[config.mk]
export PLATFORM = asap7
export DESIGN_NAME = ysyx_25070198_ifu_pf
export DESIGN_NICKNAME = d
export VERILOG_FILES = /design/src/rtl/ysyx_25070198_ifu_pf.sv
export SDC_FILE = /design/constraint.sdc
export NUM_CORES = 1
export LEC_CHECK = 0
export BUFFER_PORTS_ARGS = -buffer_cell BUFx2_ASAP7_75t_R
export CAP_MARGIN = 25
export CORE_ASPECT_RATIO = 0.9
export CORE_UTILIZATION = 35
export CORNER = WC
export CTS_BUF_LIST = BUFx4_ASAP7_75t_R
export DETAILED_ROUTE_END_ITERATION = 6
export GPL_ROUTABILITY_DRIVEN = 0
export PLACE_DENSITY = 0.62
export SYNTH_ARGS = -nofsm -noshare
export SYNTH_HDL_FRONTEND = slang
export SYNTH_SLANG_ARGS = --single-unit
export TNS_END_PERCENT = 100
[constraint.sdc]
# times in ps, capacitances in fF
create_clock -name clk -period 800 [get_ports clk]
set_input_delay 160 -clock clk [delete_from_list [all_inputs] [get_ports clk]]
set_output_delay 160 -clock clk [all_outputs]
set_load 5 [all_outputs]
[src/rtl/ysyx_25070198_ifu_pf.sv]
// ysyx_25070198_ifu_pf: prefetching instruction fetch unit.
//
// Keeps a DEPTH-entry FIFO of {pc, instruction} pairs ahead of decode.
// It issues one instruction memory request at a time over a valid/ready
// request channel and waits for a single valid response. A redirect flushes
// the FIFO and restarts fetch at the new pc. If the redirect arrives after a
// request was accepted, the response to that request is stale and is
// discarded in the DROP state.
//
// Ports:
//   clk, rst           clock; asynchronous active-high reset
//   redirect(_pc)      flush and restart fetch at redirect_pc & ~3
//   req_valid/addr     fetch request to instruction memory
//   req_ready          memory accepts the request
//   resp_valid/data    one response per accepted request
//   resp_err           access fault for the response
//   inst_valid/inst    FIFO head presented to decode
//   inst_pc            pc of the head entry
//   inst_ready         decode consumes the head
//   inst_fault         head entry carries an access fault
//   fifo_count         number of occupied FIFO entries
//
// Optional feature macro: IFU_ACCESS_FAULT_EN
//   Defined:   resp_err is stored per entry and shown on inst_fault. Fetch
//              halts after a faulted entry is pushed and resumes only on
//              redirect.
//   Undefined: resp_err is ignored and inst_fault is tied to 0.
module ysyx_25070198_ifu_pf #(
    parameter int unsigned       ADDR_W   = 32,
    parameter int unsigned       DATA_W   = 32,
    parameter int unsigned       DEPTH    = 4,
    parameter logic [ADDR_W-1:0] RESET_PC = 32'h8000_0000
) (
    input  logic                   clk,
    input  logic                   rst,
    input  logic                   redirect,
    input  logic [ADDR_W-1:0]      redirect_pc,
    output logic                   req_valid,
    output logic [ADDR_W-1:0]      req_addr,
    input  logic                   req_ready,
    input  logic                   resp_valid,
    input  logic [DATA_W-1:0]      resp_data,
    input  logic                   resp_err,
    output logic                   inst_valid,
    output logic [DATA_W-1:0]      inst,
    output logic [ADDR_W-1:0]      inst_pc,
    input  logic                   inst_ready,
    output logic                   inst_fault,
    output logic [$clog2(DEPTH):0] fifo_count
);
    localparam int unsigned      PTR_W   = $clog2(DEPTH);
    localparam int unsigned      CNT_W   = PTR_W + 1;
    localparam logic [CNT_W-1:0] DEPTH_C = CNT_W'(DEPTH);

    typedef enum logic [1:0] {S_IDLE, S_REQ, S_WAIT, S_DROP} state_t;

    state_t            state_q, state_d;
    logic [ADDR_W-1:0] fetch_pc_q, fetch_pc_d;
    logic [ADDR_W-1:0] req_pc_q, req_pc_d;
    logic [PTR_W-1:0]  rd_ptr_q, rd_ptr_d;
    logic [PTR_W-1:0]  wr_ptr_q, wr_ptr_d;
    logic [CNT_W-1:0]  count_q, count_d;
    logic [DATA_W-1:0] fifo_inst_q [DEPTH];
    logic [ADDR_W-1:0] fifo_pc_q   [DEPTH];
    logic              empty, push, pop, halted;
    logic              unused_pc_lsb;

`ifdef IFU_ACCESS_FAULT_EN
    logic fifo_fault_q [DEPTH];
    logic halt_q, halt_d;
    assign halted = halt_q;
`else
    logic unused_resp_err;
    assign unused_resp_err = resp_err;
    assign halted          = 1'b0;
`endif

    assign unused_pc_lsb = ^redirect_pc[1:0];

    // Fetch FSM and fetch pc
    always_comb begin
        state_d    = state_q;
        fetch_pc_d = fetch_pc_q;
        req_pc_d   = req_pc_q;
        push       = 1'b0;
`ifdef IFU_ACCESS_FAULT_EN
        halt_d     = halt_q;
`endif
        case (state_q)
            // Outstanding-slot reservation: a request is only started from
            // IDLE, where nothing is in flight, so count alone bounds it.
            S_IDLE: if (!halted && (count_q < DEPTH_C)) state_d = S_REQ;
            S_REQ: begin
                if (req_ready) begin
                    state_d    = S_WAIT;
                    req_pc_d   = fetch_pc_q;
                    fetch_pc_d = fetch_pc_q + ADDR_W'(4);
                end
            end
            S_WAIT: begin
                if (resp_valid) begin
                    state_d = S_IDLE;
                    push    = 1'b1;
`ifdef IFU_ACCESS_FAULT_EN
                    halt_d  = halt_q | resp_err;
`endif
                end
            end
            S_DROP: if (resp_valid) state_d = S_IDLE;
            default: state_d = S_IDLE;
        endcase

        // Redirect overrides everything; an accepted-but-unanswered request
        // leaves a stale response behind, which DROP swallows.
        if (redirect) begin
            push       = 1'b0;
            fetch_pc_d = {redirect_pc[ADDR_W-1:2], 2'b00};
`ifdef IFU_ACCESS_FAULT_EN
            halt_d     = 1'b0;
`endif
            case (state_q)
                S_REQ:          state_d = req_ready  ? S_DROP : S_IDLE;
                S_WAIT, S_DROP: state_d = resp_valid ? S_IDLE : S_DROP;
                default:        state_d = S_IDLE;
            endcase
        end
    end

    // FIFO pointers
    assign empty      = (count_q == '0);
    assign inst_valid = !empty && !redirect;
    assign pop        = inst_valid && inst_ready;

    always_comb begin
        rd_ptr_d = rd_ptr_q + PTR_W'(pop);
        wr_ptr_d = wr_ptr_q + PTR_W'(push);
        count_d  = count_q + CNT_W'(push) - CNT_W'(pop);
        if (redirect) begin
            rd_ptr_d = '0;
            wr_ptr_d = '0;
            count_d  = '0;
        end
    end

    always_ff @(posedge clk or posedge rst) begin
        if (rst) begin
            state_q    <= S_IDLE;
            fetch_pc_q <= RESET_PC;
            req_pc_q   <= '0;
            rd_ptr_q   <= '0;
            wr_ptr_q   <= '0;
            count_q    <= '0;
`ifdef IFU_ACCESS_FAULT_EN
            halt_q     <= 1'b0;
`endif
        end else begin
            state_q    <= state_d;
            fetch_pc_q <= fetch_pc_d;
            req_pc_q   <= req_pc_d;
            rd_ptr_q   <= rd_ptr_d;
            wr_ptr_q   <= wr_ptr_d;
            count_q    <= count_d;
`ifdef IFU_ACCESS_FAULT_EN
            halt_q     <= halt_d;
`endif
        end
    end

    // Storage needs no reset: outputs are gated by empty.
    always_ff @(posedge clk) begin
        if (push) begin
            fifo_inst_q[wr_ptr_q] <= resp_data;
            fifo_pc_q[wr_ptr_q]   <= req_pc_q;
`ifdef IFU_ACCESS_FAULT_EN
            fifo_fault_q[wr_ptr_q] <= resp_err;
`endif
        end
    end

    assign req_valid  = (state_q == S_REQ);
    assign req_addr   = fetch_pc_q;
    assign inst       = empty ? '0 : fifo_inst_q[rd_ptr_q];
    assign inst_pc    = empty ? '0 : fifo_pc_q[rd_ptr_q];
    assign fifo_count = count_q;
`ifdef IFU_ACCESS_FAULT_EN
    assign inst_fault = !empty && fifo_fault_q[rd_ptr_q];
`else
    assign inst_fault = 1'b0;
`endif

endmodule

[asap7_excerpts/config.mk]
# Some lines of asap7/config.mk
# A value set with ?= is a default, which the design's own settings replace.
export DONT_USE_CELLS          = *x1p*_ASAP7* *xp*_ASAP7*
export DONT_USE_CELLS          += SDF* ICG*
export MIN_ROUTING_LAYER       ?= M2
export MIN_CLK_ROUTING_LAYER   ?= M4
export MAX_ROUTING_LAYER       ?= M7
[asap7_excerpts/tech.lef]
# Some lines of asap7/lef/asap7_tech_1x_201209.lef
LAYER M1
  TYPE ROUTING ;
  DIRECTION VERTICAL ;
  PITCH 0.036 ;
  WIDTH 0.018 ;
END M1
LAYER M2
  TYPE ROUTING ;
  DIRECTION HORIZONTAL ;
  WIDTH 0.018 ;
  PITCH 0.045 0.036 ;
END M2
LAYER M3
  TYPE ROUTING ;
  DIRECTION VERTICAL ;
  PITCH 0.036 ;
  WIDTH 0.018 ;
END M3
LAYER M4
  TYPE ROUTING ;
  DIRECTION HORIZONTAL ;
  PITCH 0.048 ;
  WIDTH 0.024 ;
END M4
LAYER M5
  TYPE ROUTING ;
  DIRECTION VERTICAL ;
  PITCH 0.048 ;
  WIDTH 0.024 ;
END M5
LAYER M6
  TYPE ROUTING ;
  DIRECTION HORIZONTAL ;
  PITCH 0.064 ;
  WIDTH 0.032 ;
END M6
LAYER M7
  TYPE ROUTING ;
  DIRECTION VERTICAL ;
  PITCH 0.064 ;
  WIDTH 0.032 ;
  TYPE ROUTING ;
  DIRECTION VERTICAL ;
END M7
# Some lines of asap7/lef/asap7sc7p5t_28_R_1x_220121a.lef
SITE asap7sc7p5t
  CLASS CORE ;
  SIZE 0.054 BY 0.270 ;
END asap7sc7p5t
[asap7_excerpts/setRC.tcl]
# Some lines of asap7/setRC.tcl
# kohm/um and fF/um, for estimates until the routed wires are extracted.
set_layer_rc -layer M2 -resistance 4.62311E-02 -capacitance 1.84542E-01
set_layer_rc -layer M3 -resistance 3.63251E-02 -capacitance 1.53955E-01
set_layer_rc -layer M4 -resistance 2.03083E-02 -capacitance 1.89434E-01
set_layer_rc -layer M5 -resistance 1.93005E-02 -capacitance 1.71593E-01
set_layer_rc -layer M6 -resistance 1.18619E-02 -capacitance 1.76146E-01
set_layer_rc -layer M7 -resistance 1.25311E-02 -capacitance 1.47030E-01
set_wire_rc -signal -resistance 3.23151E-02 -capacitance 1.73323E-01
set_wire_rc -clock -resistance 5.13971E-02 -capacitance 1.44549E-01
[asap7_excerpts/cells.lib]
/* Excerpt of the cell library that the flow read, with its values unchanged. Cells: for some kinds
   of gate, the type with the most instances after synthesis (run 1). Some cells of the worst setup
   path after synthesis (run 1) are included. Some of that path's arcs have their delay table, with
   only the index points near the path's slews and loads. Where several tables fit an arc's edges,
   the slowest sets its delay; tables that set no delay on this path are left out. All files have
   the units and conditions of the first. Other cells, attributes and tables are omitted. */
/* asap7/lib/NLDM/asap7sc7p5t_AO_RVT_SS_nldm_211120.lib.gz */
library (asap7sc7p5t_AO_RVT_SS_nldm_211120) {
  delay_model : table_lookup;
  capacitive_load_unit (1,ff);
  leakage_power_unit : "1pW";
  time_unit : "1ps";
  voltage_unit : "1V";
  nom_temperature : 100;
  nom_voltage : 0.63;
  operating_conditions (PVT_0P63V_100C) {
    process : 1;
    temperature : 100;
    voltage : 0.63;
  }
  cell (AO21x1_ASAP7_75t_R) {
    area : 0.08748;
    leakage_power () {
      value : 1595.57;
    }
    pin (Y) {
      direction : output;
      function : "(A1 * A2) + (B)";
    }
    pin (A1) {
      direction : input;
      capacitance : 0.514506;
    }
    pin (A2) {
      direction : input;
      capacitance : 0.528252;
    }
    pin (B) {
      direction : input;
      capacitance : 0.529141;
    }
  }
}
/* asap7/lib/NLDM/asap7sc7p5t_INVBUF_RVT_SS_nldm_220122.lib.gz */
library (asap7sc7p5t_INVBUF_RVT_SS_nldm_211120) {
  lu_table_template (delay_template_7x7_x1) {
    variable_1 : input_net_transition;
    variable_2 : total_output_net_capacitance;
  }
  cell (BUFx3_ASAP7_75t_R) {
    area : 0.08748;
    pin (Y) {
      direction : output;
      function : "A";
      timing () {
        related_pin : "A";
        timing_sense : positive_unate;
        timing_type : combinational;
        cell_rise (delay_template_7x7_x1) {
          index_1 ("5, 10, 20");
          index_2 ("1.44, 2.88, 5.76, 11.52");
          values ( \
            "21.6123, 25.3873, 32.0785, 44.7256", \
            "23.3848, 27.1437, 33.8478, 46.5008", \
            "27.1431, 30.8771, 37.5719, 50.2205" \
          );
        }
      }
    }
    pin (A) {
      direction : input;
      capacitance : 0.587707;
    }
  }
  cell (INVx1_ASAP7_75t_R) {
    area : 0.04374;
    leakage_power () {
      value : 707.158;
    }
    pin (Y) {
      direction : output;
      function : "!A";
      timing () {
        related_pin : "A";
        timing_sense : negative_unate;
        timing_type : combinational;
        cell_rise (delay_template_7x7_x1) {
          index_1 ("5, 10");
          index_2 ("0.72, 1.44, 2.88");
          values ( \
            "9.93603, 14.6233, 23.8787", \
            "11.7055, 16.4251, 25.6911" \
          );
        }
      }
    }
    pin (A) {
      direction : input;
      capacitance : 0.578766;
    }
  }
}
/* asap7/lib/NLDM/asap7sc7p5t_SEQ_RVT_SS_nldm_220123.lib */
library (asap7sc7p5t_SEQ_RVT_SS_nldm_220123) {
  cell (DFFHQNx1_ASAP7_75t_R) {
    area : 0.2916;
    leakage_power () {
      value : 3148.24;
    }
    pin (QN) {
      direction : output;
      function : "IQN";
    }
    pin (CLK) {
      direction : input;
      capacitance : 0.446638;
    }
    pin (D) {
      direction : input;
      capacitance : 0.524726;
    }
    ff (IQN,IQNN) {
      clocked_on : "CLK";
      next_state : "!D";
    }
  }
}
/* asap7/lib/NLDM/asap7sc7p5t_SIMPLE_RVT_SS_nldm_211120.lib.gz */
library (asap7sc7p5t_SIMPLE_RVT_SS_nldm_211120) {
  lu_table_template (delay_template_7x7_x1) {
    variable_1 : input_net_transition;
    variable_2 : total_output_net_capacitance;
  }
  cell (AND3x1_ASAP7_75t_R) {
    area : 0.08748;
    pin (Y) {
      direction : output;
      function : "(A * B * C)";
      timing () {
        related_pin : "A";
        timing_sense : positive_unate;
        timing_type : combinational;
        cell_rise (delay_template_7x7_x1) {
          index_1 ("20, 40");
          index_2 ("1.44, 2.88");
          values ( \
            "42.2546, 52.4902", \
            "48.0964, 58.3239" \
          );
        }
      }
    }
    pin (A) {
      direction : input;
      capacitance : 0.548668;
    }
    pin (B) {
      direction : input;
      capacitance : 0.511133;
    }
    pin (C) {
      direction : input;
      capacitance : 0.510343;
    }
  }
  cell (FAx1_ASAP7_75t_R) {
    area : 0.20412;
    pin (CON) {
      direction : output;
      function : "(!A * !B) + (!A * !CI) + (!B * !CI)";
      timing () {
        related_pin : "CI";
        timing_sense : negative_unate;
        timing_type : combinational;
        when : "(!A * B)";
        cell_rise (delay_template_7x7_x1) {
          index_1 ("10, 20, 40");
          index_2 ("0.72, 1.44, 2.88");
          values ( \
            "29.31, 38.8267, 57.3897", \
            "32.0129, 41.5366, 60.1928", \
            "38.159, 47.5405, 66.3862" \
          );
        }
      }
    }
    pin (SN) {
      direction : output;
      function : "(A * B * !CI) + (A * !B * CI) + (!A * B * CI) + (!A * !B * !CI)";
    }
    pin (A) {
      direction : input;
      capacitance : 1.68142;
    }
    pin (B) {
      direction : input;
      capacitance : 1.83977;
    }
    pin (CI) {
      direction : input;
      capacitance : 1.3961;
    }
  }
  cell (NAND2x1_ASAP7_75t_R) {
    area : 0.08748;
    leakage_power () {
      value : 1019.9;
    }
    pin (Y) {
      direction : output;
      function : "(!A) + (!B)";
    }
    pin (A) {
      direction : input;
      capacitance : 0.924899;
    }
    pin (B) {
      direction : input;
      capacitance : 0.924444;
    }
  }
  cell (NOR2x1_ASAP7_75t_R) {
    area : 0.08748;
    pin (Y) {
      direction : output;
      function : "(!A * !B)";
      timing () {
        related_pin : "B";
        timing_sense : negative_unate;
        timing_type : combinational;
        cell_fall (delay_template_7x7_x1) {
          index_1 ("10, 20, 40");
          index_2 ("0.72, 1.44");
          values ( \
            "11.8605, 15.5936", \
            "15.4593, 19.281", \
            "20.5977, 25.8017" \
          );
        }
      }
    }
    pin (A) {
      direction : input;
      capacitance : 0.940205;
    }
    pin (B) {
      direction : input;
      capacitance : 0.955654;
    }
  }
  cell (XNOR2x2_ASAP7_75t_R) {
    area : 0.16038;
    pin (Y) {
      direction : output;
      function : "(A * B) + (!A * !B)";
      timing () {
        related_pin : "A";
        timing_sense : positive_unate;
        timing_type : combinational;
        when : "B";
        cell_rise (delay_template_7x7_x1) {
          index_1 ("10, 20, 40");
          index_2 ("1.44, 2.88");
          values ( \
            "33.5633, 39.5127", \
            "36.1992, 42.1377", \
            "41.3356, 47.2354" \
          );
        }
      }
      timing () {
        related_pin : "B";
        timing_sense : negative_unate;
        timing_type : combinational;
        when : "!A";
        cell_rise (delay_template_7x7_x1) {
          index_1 ("10, 20");
          index_2 ("1.44, 2.88, 5.76");
          values ( \
            "43.8185, 49.056, 58.6787", \
            "46.7809, 52.0103, 61.6559" \
          );
        }
      }
    }
    pin (A) {
      direction : input;
      capacitance : 0.902191;
    }
    pin (B) {
      direction : input;
      capacitance : 0.858791;
    }
  }
}
# Word-level counts from Yosys, hierarchy flattened
# Memory sizes are Yosys's and may differ from the RTL's.
# Index checks and enable logic that the tools add are counted.
# Widths: inputs -> output; s select.
# classes
add_sub_neg	5
mul	0
div_mod_pow	0
magnitude_cmp	1
n_eq_ne	6
shifts	0
muxes	21
bitwise	0
reduce_logical	12
# ops
operator	n
$mux 32	5
$add 32x3->32 const B	1
$mux 2	8
$pmux 2 s3	1
$mux 1	5
$add 2x1->2	2
$eq 2x2->1 const B	2
$pmux 2 s2	1
$reduce_and 2->1	2
$reduce_bool 2->1	2
$add 3x1->3	1
$logic_not 3->1	1
$lt 3x3->1 const B	1
$mux 3	1
$ne 3x1->1 const B	1
$ne 3x2->1 const B	1
$ne 3x3->1 const B	1
$reduce_and 3->1	1
$sub 3x1->3	1
$eq 2x1->1 const B	1
$logic_and 1x1->1	2
$logic_not 1->1	2
$logic_not 2->1	1
$reduce_or 2->1	1
# word_totals
reg_bits	73
latch_bits	0
mem_bits_rw	256
mem_bits_ro	0
elab_cells	53
memories	2
# mem_list
name	words	word_bits	read_ports	rd_ports_with_merged_regs	write_ports	line_no	text
fifo_inst_q	4	32	1	0	1	63	logic [DATA_W-1:0] fifo_inst_q [DEPTH];
fifo_pc_q	4	32	1	0	1	64	logic [ADDR_W-1:0] fifo_pc_q [DEPTH];

# Depth between registers and ports, before layout
# Gate-level depths: netlist (run 1).
# depth
ltp_word	6
ltp_mapped	9

# Worst setup path before layout (run 1)
# No wires, ideal clock.
# synth_path
kind	in2reg
startpoint	input port redirect
endpoint	register count_q[2], in the netlist fifo_count[2]
setup_ps	34.0
arrival_ps	491.9
slack_ps	274.1
cell_stages	9
cell_sequence	INVx1 -> BUFx3 -> AND3x1 -> XNOR2x2 -> NOR2x1 -> FAx1 -> XNOR2x2 -> XNOR2x2 -> AND2x2
# synth_between
elab_chain_cells	5
elab_cells_between_ends	7
cone_classes	add/sub: 2; mux: 2; reduce/logical: 3
# synth_rtl
element	line_no	text
start, declared	36	input logic redirect,
branches (longest 4 deep; another with $add 3x1->3)	--	
$mux 3 *	138	if (redirect) begin
via count_d[2]	62	logic [CNT_W-1:0] count_q, count_d;
end signal, assigned	162	count_q <= count_d;
end, declared	62	
# Mark *: on every way through the listed nets, which the timed path passes.
# A chain may end at the register's enable or synchronous reset.

# Worst setup path after layout (run 1)
# layout_path
startpoint	register count_q[1], in the netlist fifo_count[1]
endpoint	output port inst[22]
# layout_between
elab_chain_cells	2
# layout_rtl
element	line_no	text
$logic_not 3->1	130	assign empty = (count_q == '0);
$mux 32	182	assign inst = empty ? '0 : fifo_inst_q[rd_ptr_q];
end, declared	45	output logic [DATA_W-1:0] inst,
# Every way passes these cells.

# Use of the excerpt's cells after synthesis (run 1)
# synth_cells_by_type
lib_cell	n	area_um2
DFFHQNx1	248	72.317
NAND2x1	220	19.246
INVx1	168	7.348
AO21x1	156	13.647
NOR2x1	68	5.949
XNOR2x2	23	3.689
AND3x1	10	0.875
BUFx3	3	0.262
FAx1	1	0.204
types not in the excerpt (25)	753	93.837
total	1650	217.373

# Worst setup path after synthesis (run 1), arc by arc
# No wires, ideal clock.
# synth_path_start
kind	in2reg
port_arrival_ps	160.0
# synth_path_arcs
lib_cell	arc	edge_in_out	in_slew_ps	fanout	load_cap_fF	cell_delay_ps
INVx1	A->Y	fall->rise	0.0	2	1.09	10.6
BUFx3	A->Y	rise->rise	18.9	10	4.94	35.3
AND3x1	A->Y	rise->rise	29.7	2	1.83	47.8
XNOR2x2	A->Y	rise->rise	35.5	3	2.58	44.8
NOR2x1	B->Y	rise->fall	28.4	1	1.40	21.8
FAx1	CI->CON	fall->rise	32.5	1	0.86	37.7
XNOR2x2	B->Y	rise->fall	66.8	1	0.77	64.0
XNOR2x2	B->Y	fall->rise	16.8	1	0.49	42.4
AND2x2	B->Y	rise->rise	14.6	1	0.53	27.5
# synth_path_end
arrival_ps	491.9
required_time_ps	766.0
slack_ps	274.1

==> results of run 1 <==
power by group through the flow:
stage          registers (mW)  logic (mW)  clock network [mW]
6_report                0.577       0.537               0.305
4_1_cts                 0.578       0.543               0.310
3_5_place_dp            0.593       0.538                   0
5_1_grt                 0.584       0.565               0.325
3_3_place_gp            0.592       0.534                   0
2_1_floorplan           0.578       0.443                   0
placed cells by master, fill, tap and decap left out, types with 2 or more instances in the layout:
cell type | synthesis | layout
AND2x2 | 154 | 154
AND3x1 | 10 | 10
AO21x1 | 156 | 156
AO31x2 | 2 | 2
AOI21x1 | 60 | 60
BUFx2 | 118 | 179
BUFx3 | 3 | 13
BUFx4 | 0 | 91
BUFx5 | 0 | 6
BUFx6f | 1 | 3
DFFASRHQNx1 | 69 | 69
DFFHQNx1 | 248 | 248
INVx1 | 168 | 165
INVx2 | 0 | 15
INVx3 | 0 | 4
NAND2x1 | 220 | 220
NAND3x1 | 2 | 2
NOR2x1 | 68 | 68
NOR3x1 | 3 | 3
OA211x2 | 127 | 127
OA21x2 | 155 | 155
OAI21x1 | 4 | 4
OR2x2 | 7 | 7
OR3x1 | 19 | 19
OR4x1 | 9 | 9
OR4x2 | 5 | 5
OR5x1 | 3 | 3
OR5x2 | 4 | 4
TIEHIx1 | 1 | 69
TIELOx1 | 1 | 5
XNOR2x1 | 4 | 4
XNOR2x2 | 23 | 23
cell usage after synthesis, types with 2 or more instances:
library cell / number / share of area [%]
OR2x2: 7 / 0.28
OR3x1: 19 / 0.76
AND3x1: 10 / 0.40
XNOR2x2: 23 / 1.7
DFFASRHQNx1: 69 / 12
DFFHQNx1: 248 / 33
INVx1: 168 / 3.4
XNOR2x1: 4 / 0.32
BUFx2: 118 / 4.0
BUFx3: 3 / 0.12
NOR2x1: 68 / 2.7
AOI21x1: 60 / 3.2
OR5x2: 4 / 0.24
OR4x2: 5 / 0.27
AND2x2: 154 / 6.2
OA21x2: 155 / 7.3
AO21x1: 156 / 6.3
NOR3x1: 3 / 0.22
AO31x2: 2 / 0.21
OR4x1: 9 / 0.42
OAI21x1: 4 / 0.21
NAND3x1: 2 / 0.15
NAND2x1: 220 / 8.9
OA211x2: 127 / 6.8
OR5x1: 3 / 0.16
through the flow:
stage,hold slack [ps],cell area (µm²)
after floorplan,76.7,221
after global placement,78.3,233
after detailed placement,79.2,233
after CTS,16.3,244
after global routing,5.60,244
final,25.7,244
logic make-up (layout without fill, tap and decap cells):
group,Yosys count,after routing,synth area share [%]
AO/OA/AOI/OAI,507,507,24.2
AND/OR/NAND/NOR,506,506,20.8
flip-flops,317,317,45.3
buffers and inverters,290,478,7.53
XOR/XNOR,27,27,2.02
other,2,74,0.0402
adder cells (fa/ha/maj),1,1,0.0939
registers in the layout, indices dropped and copies added, names as in the netlist:
signal	count
state_q	2
fifo_inst_q	128
req_addr	30
req_pc_q	30
fifo_count	3
rd_ptr_q	2
wr_ptr_q	2
fifo_pc_q	120
worst max-delay path by stage:
| stage | start | end | cells past startpoint |
|---|---|---|---|
| floorplan | rst | req_addr[31]$_DFFE_PP1P_ | 1 |
| global placement | redirect | fifo_count[2]$_DFF_PP0_ | 9 |
| detailed placement | redirect | fifo_count[2]$_DFF_PP0_ | 9 |
| CTS | fifo_count[1]$_DFF_PP0_ | inst[31] | 4 |
| global route | fifo_count[1]$_DFF_PP0_ | inst[10] | 4 |
| finish | fifo_count[1]$_DFF_PP0_ | inst[22] | 4 |
cell type report:
cell class,count,area (µm²),share of cell area (%)
clock buffer,91,9.29,3.81
tap,218,6.36,2.61
timing repair buffer,201,15.3,6.29
sequential,317,98.5,40.4
tie,74,3.24,1.33
multi-input combinational,1041,102,42.0
clock inverter,18,1.18,0.485
inverter,168,7.42,3.04
metal layers:
metal / track usage, % / routed length [µm] / share of wire [%] / vias up
M6: 0 / 0 / 0 / 0
M4: 2.58 / 401 / 8.5 / 152
M5: 2.01 / 155 / 3.3 / 0
M7: 0 / 0 / 0 / -
M1: - / - / - / 5771
M3: 14.9 / 2160 / 46 / 633
M2: 18.5 / 1990 / 42 / 8163
repair_timing:
action                                  in CTS  in global routing
gates resized for setup                      0                  0
setup buffers                                1                  0
endpoints found under the setup margin       4                  0
==> flow_summary.toml, run 1 <==
[run_status]
status = "completed"

[timing]
slew-limit-headroom_pct = 21.4
setup_ws_ps = 68.3
hold_violations = 0
fin_tns_setup_ps = 0
period_share_pct = 91.5
finalCriticalPeriod_ps = 732
worst_pin_slew_ps = 251
rsz0062_at_grt = "no"
fmax_mhz = 1370
final-setup-viol-count = 0
clock_skew_ps = 19.0
slew_viol_final = 0

[die]
die_area_um2 = 725
die_h_um = 25.6
fp.dieW_um = 28.3
core_um2 = 615
initial_core_util_pct = 35.3
ios = 173
rows = 87

[power_and_ir_drop]
swShare_pct = 34.8
p_leak_nw = 2980
power_frac_comb_pct = 37.8
max-vdd-ir-drop_v = 0.00233
p_per_area_nw_per_um2 = 5820
p_seq_share_pct = 40.7
power.share.clock_pct = 21.5
switchingPower_mw = 0.494
total_power_mw = 1.42
p_int_mw = 0.922

[setup_path]
cpPeakStageDelay_ps = 124
cp-end-kind = "primary output"
reg2reg_from = "state_q[1]$_DFFE_PP0P_"
crit_path_cell_trace = "NAND3x1 > BUFx5 > OA21x2 > BUFx2"
rr_worst_depth = 8
cp_data_arrival_time_ps = 572
required_ps = 640
reg2reg_to = "fifo_count[2]$_DFF_PP0_"
critPathTopFamily = "buffers and inverters"
critPathKind = "reg2out"
worst_setup_path_start_kind = "flop"
worstPathMaxFanout = 64
crit_buf_inv = 2
crit_slowest_cell = "DFFASRHQNx1"
rrSetupSlack_ps = 243

[grt]
grt_max_degree = 65
grt_pass1_vias = 13882
grt_overflow = 0
grt_usage_pct = 7.76
grt_pass1_wl_mm = 7.22

[worst_hold_path]
min_from = "redirect_pc[12]"
hold_class = "in2reg"
min_to = "req_addr[12]$_DFFE_PP0P_"
hold_depth = 2

[layout]
fin_cells = 2128
fill_cells = 3068
antenna-diode-count = 0
postLayoutCoreUtil_pct = 39.6
drive_above_1_share_pct = 41.4
area_growth_pct = 12.1
num-nets-final = 1934

[routing]
route.detailed.drc = 0
vias = 14719
firstDrtPassIters = 4
drt_iter0_markers = 250
ant_nets = 0
routed_wl_mm = 4.71
avgRoutedWirePerCell_um = 2.21
avgViaCountPerCell = 6.92

[clock_tree]
cts_hold_buf = 0
clock_latency_ps = 160
cts.clk_slew.worst_paths_ps = 30
cts_root_buffer = "BUFx4"
numCtsBuffers = 59
cts.sink_count = 317
htreeDepth = 2
cts_tree = "done"
clk_path_buf_depth = 3

[placement]
dp_cells = 2018
dp_hpwl_mm = 2.99
port_buffers = 164
pre_cts_ws_ps = 162

[logic_synthesis]
netlist_area_um2 = 217
syn_inst = 1650
ys_ff_latch = 317
syn_avg_cell_area_um2 = 0.132
synth_flop_cell = "DFFHQNx1"
ys_types = 34
ys_warn_count = 1
ys_seq_area_share_pct = 45.3
synthArstFlopShare_pct = 21.8

[job]
maxCapViolCount = 0
Power figures use the tool's default switching activity.
==> run 2: changes to the inputs <==
--- a/config.mk
+++ b/config.mk
@@ -13,6 +13,7 @@
 export CTS_BUF_LIST = BUFx4_ASAP7_75t_R
 export DETAILED_ROUTE_END_ITERATION = 6
 export GPL_ROUTABILITY_DRIVEN = 0
+export MAX_ROUTING_LAYER = M5
 export PLACE_DENSITY = 0.62
 export SYNTH_ARGS = -nofsm -noshare
 export SYNTH_HDL_FRONTEND = slang
==> run 2 against run 1 <==
Against the previous run: count of clock-buffer cells in the layout shrank 4; clock power is 5% lower; sequential share of layout area increased by 0.18 points; utilization decreased by 0.18 points; maximum frequency rose by 0.93%; non-clock buffer count shrank 4; via count fell by 0.93%; die area did not move; sequential cell count unchanged; final area is 0.44% lower; clock skew is 5.4 ps lower; critical endpoint is now inst[10]; largest power group unchanged.
==> flow_summary.toml, run 2 (synthesized netlist as in run 1, its figures left out) <==
[run_status]
status = "completed"

[grt]
grt_overflow = 0
grt_pass1_vias = 13473
grt_usage_pct = 9.95
grt_max_degree = 73
grt_pass1_wl_mm = 7.10

[clock_tree]
clk_path_buf_depth = 3
cts.sink_count = 317
numCtsBuffers = 57
cts_tree = "done"
cts_hold_buf = 0
clock_latency_ps = 152
htreeDepth = 2
cts.clk_slew.worst_paths_ps = 27
cts_root_buffer = "BUFx4"

[routing]
highest_layer = "M5"
firstDrtPassIters = 4
avgViaCountPerCell = 6.90
ant_nets = 0
drt_iter0_markers = 247
route.detailed.drc = 0
wl_m4_um = 387
vias = 14582
wl_m2_mm = 2.02
avgRoutedWirePerCell_um = 2.19
routed_wl_mm = 4.63
wl_m3_mm = 2.08

[job]
maxCapViolCount = 0

[power_and_ir_drop]
p_leak_nw = 2970
p_int_mw = 0.910
max-vdd-ir-drop_v = 0.00265
power.share.clock_pct = 20.7
switchingPower_mw = 0.486
power_frac_comb_pct = 38.1
swShare_pct = 34.7
p_seq_share_pct = 41.2
p_per_area_nw_per_um2 = 5770
total_power_mw = 1.40

[timing]
final-setup-viol-count = 0
slew_viol_final = 0
finalCriticalPeriod_ps = 725
hold_violations = 0
clock_skew_ps = 13.6
fin_tns_setup_ps = 0
period_share_pct = 90.6
slew-limit-headroom_pct = 19.6
rsz0062_at_grt = "no"
fmax_mhz = 1380
worst_pin_slew_ps = 257

[die]
die_area_um2 = 725
initial_core_util_pct = 35.3
ios = 173
fp.dieW_um = 28.3
rows = 87
die_h_um = 25.6
core_um2 = 615

[placement]
dp_cells = 2014
dp_hpwl_mm = 2.95
port_buffers = 164

[setup_path]
reg2reg_to = "fifo_inst_q[0][0]$_DFFE_PP_"
critPathKind = "reg2out"
cp-end-kind = "primary output"
cp_data_arrival_time_ps = 565
cpMostUsedCell = "BUFx2"
rrSetupSlack_ps = 244
worst_setup_path_start_kind = "flop"
crit_slowest_cell = "DFFASRHQNx1"
cpPeakStageDelay_ps = 125
reg2reg_from = "state_q[1]$_DFFE_PP0P_"
crit_path_cell_trace = "NAND3x1 > BUFx2 > OA21x2 > BUFx2"
worstPathMaxFanout = 27
required_ps = 640
rr_worst_depth = 6

[worst_hold_path]
hold_class = "in2reg"
hold_depth = 3
min_to = "req_addr[31]$_DFFE_PP1P_"
min_from = "redirect_pc[31]"

[layout]
fill_cells = 3040
reg_top3 = "fifo_inst_q (128), fifo_pc_q (120)"
antenna-diode-count = 0
fin_cells = 2114
final_cell_mix = "DFFHQNx1 (248), NAND2x1 (220), BUFx2 (181)"
num-nets-final = 1928
largest_register = "fifo_inst_q"
final_common_cell = "DFFHQNx1"
seq_area_um2 = 98.5
area_growth_pct = 11.6
multi_input_area_um2 = 102
drive_above_1_share_pct = 41.0
largest_reg_flops = 128
## run 2: cell types whose count changed in the layout (fill, tap and decap cells not counted), sizes merged
cell | previous run | this run
INV | 186 | 180
BUF | 292 | 284
## run 2: area by class of cell
cell class              instances  area share [%]
tie cells                      74            1.33
multi-input cells            1041            42.2
flip-flops and latches        317            40.6
repair buffers                197            6.21
clock buffers                  87            3.66
inverters                     168            3.06
well taps                     218            2.62
clock inverters                12           0.318
## run 2: per-layer routing
layer / up-vias / GRT usage [%]
M7: - / -
M6: 0 / -
M5: 0 / 1.88
M4: 154 / 2.27
M3: 668 / 14.5
M2: 8007 / 18.8
M1: 5753 / -
## run 2: worst max-delay path by stage
stage	startpoint	endpoint	slack, ps	cells past startpoint
floorplan	rst	req_addr[31]$_DFFE_PP1P_	218	1
global placement	redirect	fifo_count[2]$_DFF_PP0_	166	9
detailed placement	redirect	fifo_count[2]$_DFF_PP0_	161	9
CTS	rd_ptr_q[0]$_DFF_PP0_	inst_pc[16]	3	5
global route	fifo_count[1]$_DFF_PP0_	inst[10]	30	4
finish	fifo_count[1]$_DFF_PP0_	inst[10]	75	4
## run 2: repair_timing
item,4_1_cts,5_1_grt
hold endpoints to repair,0,0
gates resized for setup,0,2
endpoints found under the setup margin,0,27
setup buffers,0,1
## run 2: metrics by stage
stage	hold slack (ps)	setup slack [ps]	util, %	instance area, µm²
2_1_floorplan	76.7	218	-	221
3_3_place_gp	78.4	166	37.8	233
3_5_place_dp	79.3	161	37.8	233
4_1_cts	20.1	2.84	39.4	242
5_1_grt	12.1	29.7	39.4	243
6_report	32.3	75.0	39.4	243
## run 2: power groups by stage
| stage | Combinational (mW) | Sequential, mW | Clock [mW] |
|---|---|---|---|
| global route | 0.562 | 0.583 | 0.310 |
| CTS | 0.537 | 0.579 | 0.295 |
| floorplan | 0.443 | 0.578 | 0 |
| finish | 0.533 | 0.577 | 0.289 |
| global placement | 0.532 | 0.590 | 0 |
| detailed placement | 0.536 | 0.591 | 0 |
## run 2: worst max-delay path: cells and delay by family (launching register included)
family | cells | cell delay, ps
buffers and inverters | 2 | 148
DFF | 1 | 125
AOI/OAI and AO/OA | 1 | 63
and+or+nand+nor | 1 | 57
==> run 3: changes to the inputs <==
--- a/config.mk
+++ b/config.mk
@@ -5,7 +5,7 @@
 export SDC_FILE = /design/constraint.sdc
 export NUM_CORES = 1
 export LEC_CHECK = 0
-export BUFFER_PORTS_ARGS = -buffer_cell BUFx2_ASAP7_75t_R
+export BUFFER_PORTS_ARGS = -buffer_cell BUFx4_ASAP7_75t_R
 export CAP_MARGIN = 25
 export CORE_ASPECT_RATIO = 0.9
 export CORE_UTILIZATION = 35
==> run 3 against run 2 <==
Against the previous run: critical path depth increased by 2; hold slack improved by 7.3 ps; largest power group unchanged; maximum frequency decreased by 3.3%; wire length increased by 0.67%; sequential cell count unchanged; power increased by 2.6%; setup slack got worse by 25 ps; register-to-register slack got worse by 11 ps; critical endpoint is now inst_pc[23]; cell count about the same; via count increased by 0.25%; first-iteration DRC count increased by 10%; count of clock-buffer cells in the layout increased by 3.
==> flow_summary.toml, run 3 (synthesized netlist as in run 1, its figures left out) <==
[grt]
grt_overflow = 0
grt_usage_pct = 10.1
grt_pass1_wl_mm = 7.26
grt_max_degree = 79
grt_pass1_vias = 13670

[clock_tree]
numCtsBuffers = 57
clk_path_buf_depth = 3
cts_resized = 0
cts_tree = "done"
htreeDepth = 2
cts.sink_count = 317
post-cts-setup-buffer-count = 0
cts_root_buffer = "BUFx4"
cts_hold_buf = 0
cts.clk_slew.worst_paths_ps = 29
clock_latency_ps = 158

[setup_path]
critPathLaunch = "rd_ptr_q[0]$_DFF_PP0_"
cp-end-kind = "primary output"
worst_setup_path_start_kind = "flop"
reg2reg_from = "state_q[1]$_DFFE_PP0P_"
critPathTopFamily = "buffers and inverters"
crit_slowest_cell = "DFFASRHQNx1"
cp_data_arrival_time_ps = 590
worstPathMaxFanout = 27
crit_buf_inv = 3
crit_path_cell_trace = "BUFx6f > BUFx5 > NAND2x1 > OA211x2 > OA21x2 > BUFx4"
critPathKind = "reg2out"
cpPeakStageDelay_ps = 120
required_ps = 640

[die]
rows = 87
core_um2 = 615
die_h_um = 25.6
fp.dieW_um = 28.3
initial_core_util_pct = 35.3
die_area_um2 = 725
ios = 173

[timing]
rsz0062_at_grt = "no"
slew-limit-headroom_pct = 23.0
fin_tns_setup_ps = 0
clock_skew_ps = 16.7
slew_viol_final = 0
final-setup-viol-count = 0
finalCriticalPeriod_ps = 750
fmax_mhz = 1330
fin_hold_ws_ps = 39.6
setup_ws_ps = 50.0
hold_violations = 0
period_share_pct = 93.8
worst_pin_slew_ps = 246

[worst_hold_path]
min_from = "redirect_pc[12]"
hold_class = "in2reg"

[routing]
route.detailed.drc = 0
ant_nets = 0
avgViaCountPerCell = 6.92
firstDrtPassIters = 4
vias = 14618
routed_wl_mm = 4.66
drt_iter0_markers = 272
avgRoutedWirePerCell_um = 2.21

[placement]
dp_hpwl_mm = 2.92
placed_area_um2 = 238
dp_cells = 2011
port_buffers = 164
pre_cts_ws_ps = 152

[layout]
postLayoutCoreUtil_pct = 40.2
stdcell_area_um2 = 247
drive_above_1_share_pct = 40.9
antenna-diode-count = 0
multi_input_area_um2 = 102
final_cell_mix = "BUFx4 (254), DFFHQNx1 (248), NAND2x1 (220)"
fill_cells = 3009
num-nets-final = 1924
fin_cells = 2112
reg_top3 = "fifo_inst_q (128), fifo_pc_q (120)"
seq_area_um2 = 98.5
final_common_cell = "BUFx4"
largest_reg_flops = 128
largest_register = "fifo_inst_q"
area_growth_pct = 13.8

[job]
maxCapViolCount = 0

[power_and_ir_drop]
p_seq_share_pct = 40.2
p_leak_nw = 3140
p_int_mw = 0.946
power.share.clock_pct = 20.6
switchingPower_mw = 0.486
power_frac_comb_pct = 39.2
p_per_area_nw_per_um2 = 5800
swShare_pct = 33.9
total_power_mw = 1.44
max-vdd-ir-drop_v = 0.00198

[run_status]
status = "completed"
## run 3: power by group through the flow
stage / logic (mW) / registers (mW) / clock network, mW
2_1_floorplan: 0.443 / 0.578 / 0
3_3_place_gp: 0.563 / 0.589 / 0
3_5_place_dp: 0.567 / 0.590 / 0
4_1_cts: 0.569 / 0.578 / 0.301
5_1_grt: 0.593 / 0.584 / 0.317
6_report: 0.563 / 0.577 / 0.296
## run 3: worst reg2reg max path: stages (launching register included)
cell         delay [ps]
DFFASRHQNx1         117
INVx1                52
AND4x1               86
AND3x1              109
BUFx5                99
NOR2x1               54
AO21x1               38
## run 3: final cells by class
cell class / count / share of cell area, %
clock buffer: 90 / 3.71
clock inverter: 11 / 0.295
inverter: 168 / 3.00
multi-input combinational: 1041 / 41.4
sequential: 317 / 39.8
tap: 218 / 2.57
tie: 74 / 1.31
timing repair buffer: 193 / 7.92
## run 3: path summary, 6_finish.rpt
path	endpoint	slack [ps]	depth (start not counted)
max	inst_pc[23]	50	6
min	req_addr[12]$_DFFE_PP0P_	40	2
max reg2reg	fifo_inst_q[2][4]$_DFFE_PP_	233	6
min reg2reg	fifo_pc_q[2][12]$_DFFE_PP_	79	1
max in group asynchronous	req_pc_q[25]$_DFFE_PP0P_	571	3
min in group asynchronous	req_addr[7]$_DFFE_PP0P_	60	2
## run 3: routing by layer
layer | GRT usage [%] | wire [µm] | vias to the layer above | part of all wire, %
M3 | 14.6 | 2100 | 673 | 45
M2 | 19.2 | 2030 | 8047 | 44
M5 | 1.89 | 155 | 0 | 3.3
M1 | - | - | 5746 | -
M4 | 2.44 | 382 | 152 | 8.2
M6 | - | 0 | 0 | 0
M7 | - | 0 | - | 0
